--- config.mk ---
export PLATFORM = asap7
export DESIGN_NAME = hazard_stall_ctrl
export DESIGN_NICKNAME = d
export VERILOG_FILES = /design/src/rtl/hazard_stall_ctrl.sv
export SDC_FILE = /design/constraint.sdc
export NUM_CORES = 1
export LEC_CHECK = 0
export BUFFER_PORTS_ARGS = -buffer_cell BUFx2_ASAP7_75t_R
export CORE_UTILIZATION = 25
export CORNER = BC
export DETAILED_ROUTE_END_ITERATION = 12
export PLACE_DENSITY_LB_ADDON = 0.05
export SYNTH_ARGS = -nofsm -noshare
export SYNTH_HDL_FRONTEND = slang
export SYNTH_SLANG_ARGS = --single-unit
--- constraint.sdc ---
# times in ps, capacitances in fF
create_clock -name clk -period 310 [get_ports clk]
set_input_delay 31 -clock clk [delete_from_list [all_inputs] [get_ports clk]]
set_output_delay 31 -clock clk [all_outputs]
set_load 10 [all_outputs]
--- src/rtl/hazard_stall_ctrl.sv ---
// Pipeline sequencing controller: load-use bubbles, branch flush of IF_ID,
// and whole-pipe freeze while a multi-cycle data-memory access is outstanding.
module hazard_stall_ctrl #(
  parameter int LOAD_STALL_CYCLES = 1,
  parameter int MEM_TIMEOUT       = 255,
  parameter int CNT_W             = 16
) (
  input  logic             clk,
  input  logic             rst,
  input  logic [4:0]       id_rs_addr,
  input  logic [4:0]       id_rt_addr,
  input  logic             id_uses_rt,
  input  logic             ex_mem_read,
  input  logic [4:0]       ex_rt_addr,
  input  logic             branch_taken,
  input  logic             mem_req,
  input  logic             mem_ready,
  output logic             pc_write,
  output logic             ifid_write,
  output logic             ifid_flush,
  output logic             idex_write,
  output logic             idex_bubble,
  output logic             exmem_write,
  output logic [1:0]       state,
  output logic [CNT_W-1:0] stall_count,
  output logic             timeout_err
);

  localparam int SCNT_W = (LOAD_STALL_CYCLES > 1) ? $clog2(LOAD_STALL_CYCLES + 1) : 1;
  localparam int WCNT_W = $clog2(MEM_TIMEOUT + 1);

  typedef enum logic [1:0] {
    RUN     = 2'd0,
    STALL   = 2'd1,
    MEMWAIT = 2'd2
  } state_t;

  typedef struct packed {
    logic pc;
    logic ifid;
    logic flush;
    logic idex;
    logic bubble;
    logic exmem;
  } ctl_t;

  localparam ctl_t CTL_PASS   = '{pc: 1'b1, ifid: 1'b1, flush: 1'b0, idex: 1'b1, bubble: 1'b0, exmem: 1'b1};
  localparam ctl_t CTL_FREEZE = '{pc: 1'b0, ifid: 1'b0, flush: 1'b0, idex: 1'b0, bubble: 1'b0, exmem: 1'b0};
  localparam ctl_t CTL_BUBBLE = '{pc: 1'b0, ifid: 1'b0, flush: 1'b0, idex: 1'b1, bubble: 1'b1, exmem: 1'b1};

  state_t              cur_state, nxt_state;
  logic [SCNT_W-1:0]   scnt, scnt_nxt;
  logic [WCNT_W-1:0]   wcnt, wcnt_nxt;
  logic                to_set;
  logic                apply_run, check_mem;
  ctl_t                ctl;

  logic load_haz, mem_stall;
  assign load_haz  = ex_mem_read && (ex_rt_addr != 5'd0) &&
                     ((ex_rt_addr == id_rs_addr) || (id_uses_rt && (ex_rt_addr == id_rt_addr)));
  assign mem_stall = mem_req && !mem_ready;

  always_comb begin
    // NOTE: every signal gets a default before the case so no path leaves it unassigned (no latches).
    ctl       = CTL_PASS;
    nxt_state = cur_state;
    scnt_nxt  = scnt;
    wcnt_nxt  = wcnt;
    to_set    = 1'b0;
    apply_run = 1'b0;
    check_mem = 1'b0;

    case (cur_state)
      RUN: begin
        apply_run = 1'b1;
        check_mem = 1'b1;
      end
      STALL: begin
        if (mem_stall) begin
          ctl       = CTL_FREEZE;
          nxt_state = MEMWAIT;
          wcnt_nxt  = WCNT_W'(1);
        end else begin
          ctl      = CTL_BUBBLE;
          scnt_nxt = scnt - SCNT_W'(1);
          if (scnt == SCNT_W'(1)) nxt_state = RUN;
        end
      end
      MEMWAIT: begin
        if (mem_ready) begin
          apply_run = 1'b1;
        end else if (wcnt >= WCNT_W'(MEM_TIMEOUT)) begin
          // Abandon the access: release the pipe and flag the error.
          to_set    = 1'b1;
          nxt_state = RUN;
        end else begin
          ctl      = CTL_FREEZE;
          wcnt_nxt = wcnt + WCNT_W'(1);
        end
      end
      default: begin
        ctl       = CTL_FREEZE;
        nxt_state = RUN;
      end
    endcase

    // Shared RUN rules; also used on the MEMWAIT release cycle (minus the mem check).
    if (apply_run) begin
      if (check_mem && mem_stall) begin
        ctl       = CTL_FREEZE;
        nxt_state = MEMWAIT;
        wcnt_nxt  = WCNT_W'(1);
      end else if (load_haz) begin
        ctl = CTL_BUBBLE;
        if (LOAD_STALL_CYCLES > 1) begin
          nxt_state = STALL;
          scnt_nxt  = SCNT_W'(LOAD_STALL_CYCLES - 1);
        end else begin
          nxt_state = RUN;
        end
      end else begin
        ctl.flush = branch_taken;
        nxt_state = RUN;
      end
    end
  end

  // Enables are forced low combinationally while reset is held.
  assign pc_write    = !rst && ctl.pc;
  assign ifid_write  = !rst && ctl.ifid;
  assign ifid_flush  = !rst && ctl.flush;
  assign idex_write  = !rst && ctl.idex;
  assign idex_bubble = !rst && ctl.bubble;
  assign exmem_write = !rst && ctl.exmem;
  assign state       = cur_state;

  // NOTE: sequential state uses non-blocking assignments so all registers update from pre-edge values.
  always_ff @(posedge clk or posedge rst) begin
    if (rst) begin
      cur_state   <= RUN;
      scnt        <= '0;
      wcnt        <= '0;
      stall_count <= '0;
      timeout_err <= 1'b0;
    end else begin
      cur_state <= nxt_state;
      scnt      <= scnt_nxt;
      wcnt      <= wcnt_nxt;
      if (!ctl.pc && (stall_count != {CNT_W{1'b1}}))
        stall_count <= stall_count + CNT_W'(1);
      if (to_set)
        timeout_err <= 1'b1;
    end
  end

endmodule
=== After elaboration in Yosys (flattened, before gate mapping) ===
Index checks and enable logic that the tools add are counted.
W data, S select, Z words.

* Register bits after elaboration: 28
* Bits in latches: 0
* Bits in writable memories: 0
* Bits in read-only memories: 0
* Output and inout bits: 25
* Memories: 0

* $add $sub $neg: 3
* Multiply operators: 0
* Divide/modulo/power cells: 0
* $lt $le $gt $ge: 1
* Equality and inequality tests: 9
* Shift-type cells: 0
* Mux-type cells: 28
* Bitwise operators: 1
* Reductions and logical operators: 20

{| class="wikitable"
|+ Operators by type and width
! kind !! count
|-
| $mux W8 || 5
|-
| $mux W6 || 4
|-
| $pmux W6 S3 || 1
|-
| $add A16 B1 Y16 const B || 1
|-
| $ne A16 B16 Y1 const B || 1
|-
| $pmux W8 S2 || 1
|-
| $mux W2 || 7
|-
| $logic_and A1 B1 Y1 || 12
|-
| $eq A5 B5 Y1 || 2
|-
| $add A8 B1 Y8 const B || 1
|-
| $ge A8 B8 Y1 const B || 1
|-
| $mux W1 || 6
|-
| $mux W3 || 2
|-
| $ne A3 B3 Y1 const B || 2
|-
| $pmux W2 S3 || 1
|-
| $reduce_bool A5 Y1 || 1
|-
| $ne A4 B4 Y1 const B || 1
|-
| $reduce_and A4 Y1 || 1
|-
| $logic_not A1 Y1 || 3
|-
| $eq A2 B1 Y1 const B || 1
|-
| $eq A2 B2 Y1 const B || 1
|-
| $logic_not A2 Y1 || 1
|-
| $ne A2 B2 Y1 const B || 1
|-
| $pmux W1 S2 || 1
|-
| 4 further kinds || 4
|}

=== Depth between registers and ports, before layout ===
Gate-level depths: netlist of the first run.

* Depth in word-level cells: 9
* Depth in mapped cells: 8

=== Worst setup path after synthesis of the first run ===
OpenSTA, ideal clock, no wires.

* Kind: flip-flop to flip-flop
* Start: reg stall_count[1]
* End: reg stall_count[2]
* Arrival time: 246.8 ps
* Data required time: 294.0 ps
* Path slack: 47.1 ps
* Stages on the path, launching flop included: 8
* Buffers on the path: 1
* Period minus slack after synthesis: 262.9 ps
* Path through: DFFASRHQNx1 -> OR5x1 -> OR5x2 -> OR5x1 -> NAND3x1 -> BUFx6f -> OR3x2 -> XNOR2x1

* Longest elaborated chain between the ends: 2
* Elaborated cells on any way between the ends: 3

{| class="wikitable"
|+ RTL lines
! item !! RTL line !! text
|-
| start, declared || 25 || <nowiki>output logic [CNT_W-1:0] stall_count,</nowiki>
|-
| start signal, assigned || 150 || <nowiki>stall_count <= stall_count + CNT_W'(1);</nowiki>
|-
| parallel branches: the longest is 2 deep, another holds $add A16 B1 Y16 || - ||
|}

Several ways; the timed one is not identified.
A chain may end at the register's enable or synchronous reset.

=== Worst setup path in the final report of the first run ===
* Start: reg stall_count[2]
* End: reg stall_count[8]

The elaborated chain is that of the path after synthesis.

==> impl_metrics.ini, run 1 <==
[outcome]
status = finished, final reports clean

[floorplanning]
core_um2 = 90.8
die_y_um = 11.6
die-area_um2 = 136
start_util = 0.256
fp.dieW_um = 11.6
ios = 47
std_cell_rows = 35

[setup_path]
cpMostUsedCell = OR5x1
worstPathCellList = OR5x1 -> OR5x2 -> OR5x1 -> NAND3x1 -> OR5x1 -> XNOR2x2
slowest_delay_ps = 52
worstReg2RegStart = stall_count[2]
worstReg2RegEnd = stall_count[8]
ff2ff_path_depth = 6
path_class = flop to flop
cp_data_arrival_time_ps = 316
crit_start = stall_count[2]
cp_max_fo = 13
startpoint_type = flop
critPathSlowestCell = DFFASRHQNx1
worst_ep_required_time_ps = 335
cp-end-kind = flop
path_buf_inv = 0
rrSetupSlack_ps = 19
crit_family = simple AND/OR/NAND/NOR gates

[global_routing]
grt_first_pass_wirelength_um = 758
grt_pass1_vias = 1577
grt_max_degree = 20
gr-total-overflow = 0
grt_use_m3 = 0.0765
top_usage_layer = M2
track_usage = 0.0431
use_m2 = 0.101
use_m4 = 0.0251

[logic_synthesis]
synth-seq-area-share = 0.424
synth.ff_latch_count = 26
ys_warn_count = 1
yosys.area.top_type_share = 0.424
netlist_area_um2 = 23.3
avgSynthCellArea_um2 = 0.147
synthTopCellsByArea = DFFASRHQNx1 42%, XNOR2x2 9.7%, XNOR2x1 5.3%, INVx1 4.5%, OAI21x1 3.0%
synth_cell_types = 31
synth_top_area_cell = DFFASRHQNx1
synth_cells = 158

[cts]
cts-htree-levels = 1
cts_tree = built
clockBufferDepth = 2
cts.sinks = 26
clk_pin_slew_ps = 33
cts_buffers = 3
cts-root-buf = BUFx2
clk_latency_ps = 37
cts_hold_buffers = 0
post_cts_resized = 0
cts_setup_buffers = 0

[timing]
fin_crit_ps = 291
tightest_slew_ps = 79.1
setup_viol = 0
hold_viol_final = 0
fin_skew_ps = 3.49
rsz0062_at_grt = no
slew_headroom = 0.753
fmax_ghz = 3.44
finalMaxSlewViolations = 0
tns_ps = 0
period_share = 0.937

[finish]
area_growth_pct = 28.2
diodes = 0
final_cell_mix = 48 x BUFx2, 26 x DFFASRHQNx1, 26 x TIEHIx1
multi_input_area_um2 = 11.8
regArea_um2 = 9.86
fin_nets = 252
drive_gt1_frac = 0.406
layout_commonest_cell = BUFx2
n_fill_cell = 461

[detailed_routing]
wl_per_cell_um = 1.54
m2_length_um = 203
drc = 0
first_pass_iters = 2
num_vias = 1616
routed_wl_um = 461
wl_m4_um = 49
ant_nets = 0
viasPerCell = 5.40
drtIter0Drc = 14
wl_m3_um = 199

[power_and_ir_drop]
p_total_uw = 433
vdd_ir_drop_max_uv = 4650
p_per_area_mw_per_mm2 = 14500
power.leakage_nw = 15.5

[hold_path]
min_path_type = primary input to asynchronous set/reset pin

[placed_design]
place_congestion = 0.525
place_hpwl_um = 381
portBuffers = 45

[run]
drv_cap = 0
-- report_power, final --
group	switching (mW)	internal (mW)
Combinational	0.131	0.0784
Clock	0.0389	0.0279
Sequential	0.0250	0.132
Total	0.195	0.238
-- state kept, by name, indices dropped and copies added (netlist names) --
register and flops:
state 1, timeout_err 1, wcnt 8, stall_count 16
-- worst register-to-register path, stage by stage, from the launching register on --
cell and delay (ps):
DFFASRHQNx1 52, OR5x1 45, OR5x2 51, OR5x1 39, NAND3x1 38, OR5x1 33, XNOR2x2 21
-- kinds of logic after synthesis --
logic type / count (synthesis) / share of synthesized area
compound gates: 21 / 0.102
xor+xnor: 23 / 0.163
buf+inv: 30 / 0.0671
flops: 26 / 0.424
other cells: 2 / 0.00376
simple gates: 56 / 0.241
-- final cells by class --
cell class | instances | share of cell area
Tie cell | 27 | 0.0396
Inverter | 24 | 0.0352
Timing Repair Buffer | 48 | 0.119
Sequential cell | 26 | 0.331
Clock buffer | 4 | 0.0132
Tap cell | 70 | 0.0685
Multi-Input combinational cell | 100 | 0.394
-- routing by layer --
metal,vias up,part of all wire
M5,0,0.017
M3,66,0.43
M2,903,0.44
M1,634,-
M4,13,0.11
M6,0,0
M7,-,0
-- cells in the mapped netlist, drive strengths merged --
master / instances
DFFASRHQN: 26
INV: 24
XNOR2: 21
OR4: 9
OR3: 8
AND2: 7
OR5: 7
BUF: 6
NOR2: 6
OAI21: 6
AND3: 5
AO21: 5
NAND2: 5
OA21: 4
AND4: 3
AOI21: 3
OR2: 3
OA211: 2
XOR2: 2
AND5: 1
AO211: 1
NAND3: 1
NOR3: 1
TIEHI: 1
TIELO: 1
-- how the worst max path moves through the flow --
stage                      end  slack (ps)  cells after the start
2_1_floorplan   stall_count[2]          47                      7
3_3_place_gp    stall_count[4]          26                      6
3_5_place_dp   stall_count[12]          24                      6
4_1_cts         stall_count[8]          18                      6
5_1_grt         stall_count[8]          10                      6
6_report        stall_count[8]          19                      6
-- metrics by stage --
step | std cells | worst slack (ps) | utilization | hold WS, ps | cell area (um^2)
2_1_floorplan | 183 | 47.1 | - | 36.0 | 24.3
3_3_place_gp | 295 | 25.7 | 0.324 | 37.5 | 29.4
3_5_place_dp | 295 | 23.6 | 0.324 | 38.4 | 29.4
4_1_cts | 299 | 18.3 | 0.328 | 3.38 | 29.8
5_1_grt | 299 | 9.58 | 0.328 | 3.41 | 29.8
6_report | 299 | 19.5 | 0.328 | 3.69 | 29.8
No activity file was read; power rests on OpenSTA's default activity.
==> run 2, diff against run 1 <==
CORE_UTILIZATION = 54   (was 25)
==> run 2 against run 1 <==
Compared with the run above: total power fell by 3.7%; global-route usage increased by 2.9 points; flip-flop and latch count unchanged; clock power down 18%; first-iteration DRC count rose by 100%; combinational power down 3%; via count is 0.80% lower; largest cell class unchanged.
==> impl_metrics.ini, run 2 (synthesis gave the netlist of run 1 again) <==
[outcome]
status = finished, final reports clean

[detailed_routing]
wl_m3_um = 211
m2_length_um = 145
drtIter0Drc = 28
wl_m4_um = 33
wl_per_cell_um = 1.49
num_vias = 1603
first_pass_iters = 2
routed_wl_um = 414
ant_nets = 0
viasPerCell = 5.79
top_layer = M5
drc = 0

[finish]
fin_nets = 252
area_growth_pct = 25.0
design_area_um2 = 29.1
final_cell_mix = 49 x BUFx2, 26 x DFFASRHQNx1, 26 x TIEHIx1
largest_register_ffs = 16
layout_commonest_cell = BUFx2
drive_gt1_frac = 0.406
top_register = stall_count
fin_util = 0.686
stdcell_count = 277
reg_top3 = stall_count: 16 flops, wcnt: 8 flops
diodes = 0

[cts]
clk_pin_slew_ps = 35
clockBufferDepth = 2
cts-htree-levels = 1
cts_tree = built
cts.sinks = 26
cts_buffers = 3
cts_setup_buffers = 0
cts-root-buf = BUFx2
clk_latency_ps = 38

[timing]
fin_skew_ps = 4.86
fmax_ghz = 3.38
fin_crit_ps = 296
period_share = 0.955
tightest_slew_ps = 77.9
finalMaxSlewViolations = 0
tns_ps = 0
setup_viol = 0
hold_viol_final = 0
rsz0062_at_grt = no
slew_headroom = 0.757

[placed_design]
portBuffers = 45
dp.cells = 272
place_hpwl_um = 356
place_area_um2 = 28.7
place_congestion = 0.517

[floorplanning]
die_y_um = 8.56
die-area_um2 = 73.3
core_um2 = 42.3
start_util = 0.549
ios = 47
fp.dieW_um = 8.56
std_cell_rows = 24

[global_routing]
track_usage = 0.0722
grt_pass1_vias = 1643
grt_first_pass_wirelength_um = 713
gr-total-overflow = 0
grt_max_degree = 22

[power_and_ir_drop]
power.leakage_nw = 15.4
internal_power_uw = 223
seqPwrFrac = 0.384
power_switching_uw = 194
p_per_area_mw_per_mm2 = 14400
clockPowerShare = 0.131
switching_share = 0.466
vdd_ir_drop_max_uv = 3480
combPwrFrac = 0.486

[setup_path]
path_class = flop to flop
startpoint_type = flop
cp_data_arrival_time_ps = 321
cp-end-kind = flop
worst_ep_required_time_ps = 335
cp_max_fo = 13

[hold_path]
min_path_type = primary input to asynchronous set/reset pin

[run]
drv_cap = 0
## run 2: cell types whose count changed in the layout (fill, tap and decap cells not counted), sizes merged
cell / change
BUF: -1
INV: +1
## run 2: layout make-up
class	instances	area [um^2]
tap	48	1.40
timing repair buffer	48	3.53
inverter	24	1.05
tie	27	1.18
clock buffer	3	0.219
fill	258	13.3
clock inverter	1	0.0729
sequential	26	9.86
multi-input combinational	100	11.8
## run 2: metal layers
layer	track usage	vias to the layer above
M7	0	-
M5	0.0299	0
M4	0.0219	26
M2	0.148	850
M3	0.151	93
M1	-	634
M6	0	0
## run 2: critical path, cell delays in order, from the launching register on
cell and delay, ps:
DFFASRHQNx1 60, OR5x1 44, OR5x2 51, OR5x1 38, NAND3x1 38, OR5x1 31
XNOR2x2 21
## run 2: power groups by stage
stage	logic (mW)	registers, mW	clock network, mW
6_report	0.203	0.160	0.0545
5_1_grt	0.209	0.163	0.0577
4_1_cts	0.204	0.161	0.0555
3_5_place_dp	0.203	0.164	0
3_3_place_gp	0.201	0.163	0
2_1_floorplan	0.164	0.162	0
## run 2: worst paths after layout
kind | from | to | slack, ps | depth (start not counted)
max reg2reg | stall_count[0] | stall_count[12] | 14 | 6
min in group clk | mem_ready | wcnt[0] | 15 | 3
min reg2reg | timeout_err | timeout_err | 39 | 1
min | rst | state[1] | 9 | 3
max in group asynchronous | rst | stall_count[6] | 243 | 4
max | stall_count[0] | stall_count[12] | 14 | 6
## run 2: through the flow
step           setup WS [ps]  hold WS (ps)  power, mW
4_1_cts                 14.1          10.7      0.420
2_1_floorplan           47.1          36.0      0.326
5_1_grt                 5.45          10.8      0.430
3_3_place_gp            25.4          38.6      0.364
3_5_place_dp            18.2          38.6      0.367
6_report                14.0          9.35      0.417
## run 2: repair_timing
item | 4_1_cts | 5_1_grt
setup endpoints to repair | 0 | 0
hold buffers | 1 | 0
gates resized for setup | 0 | 0
endpoints found under the hold margin | 5 | 0
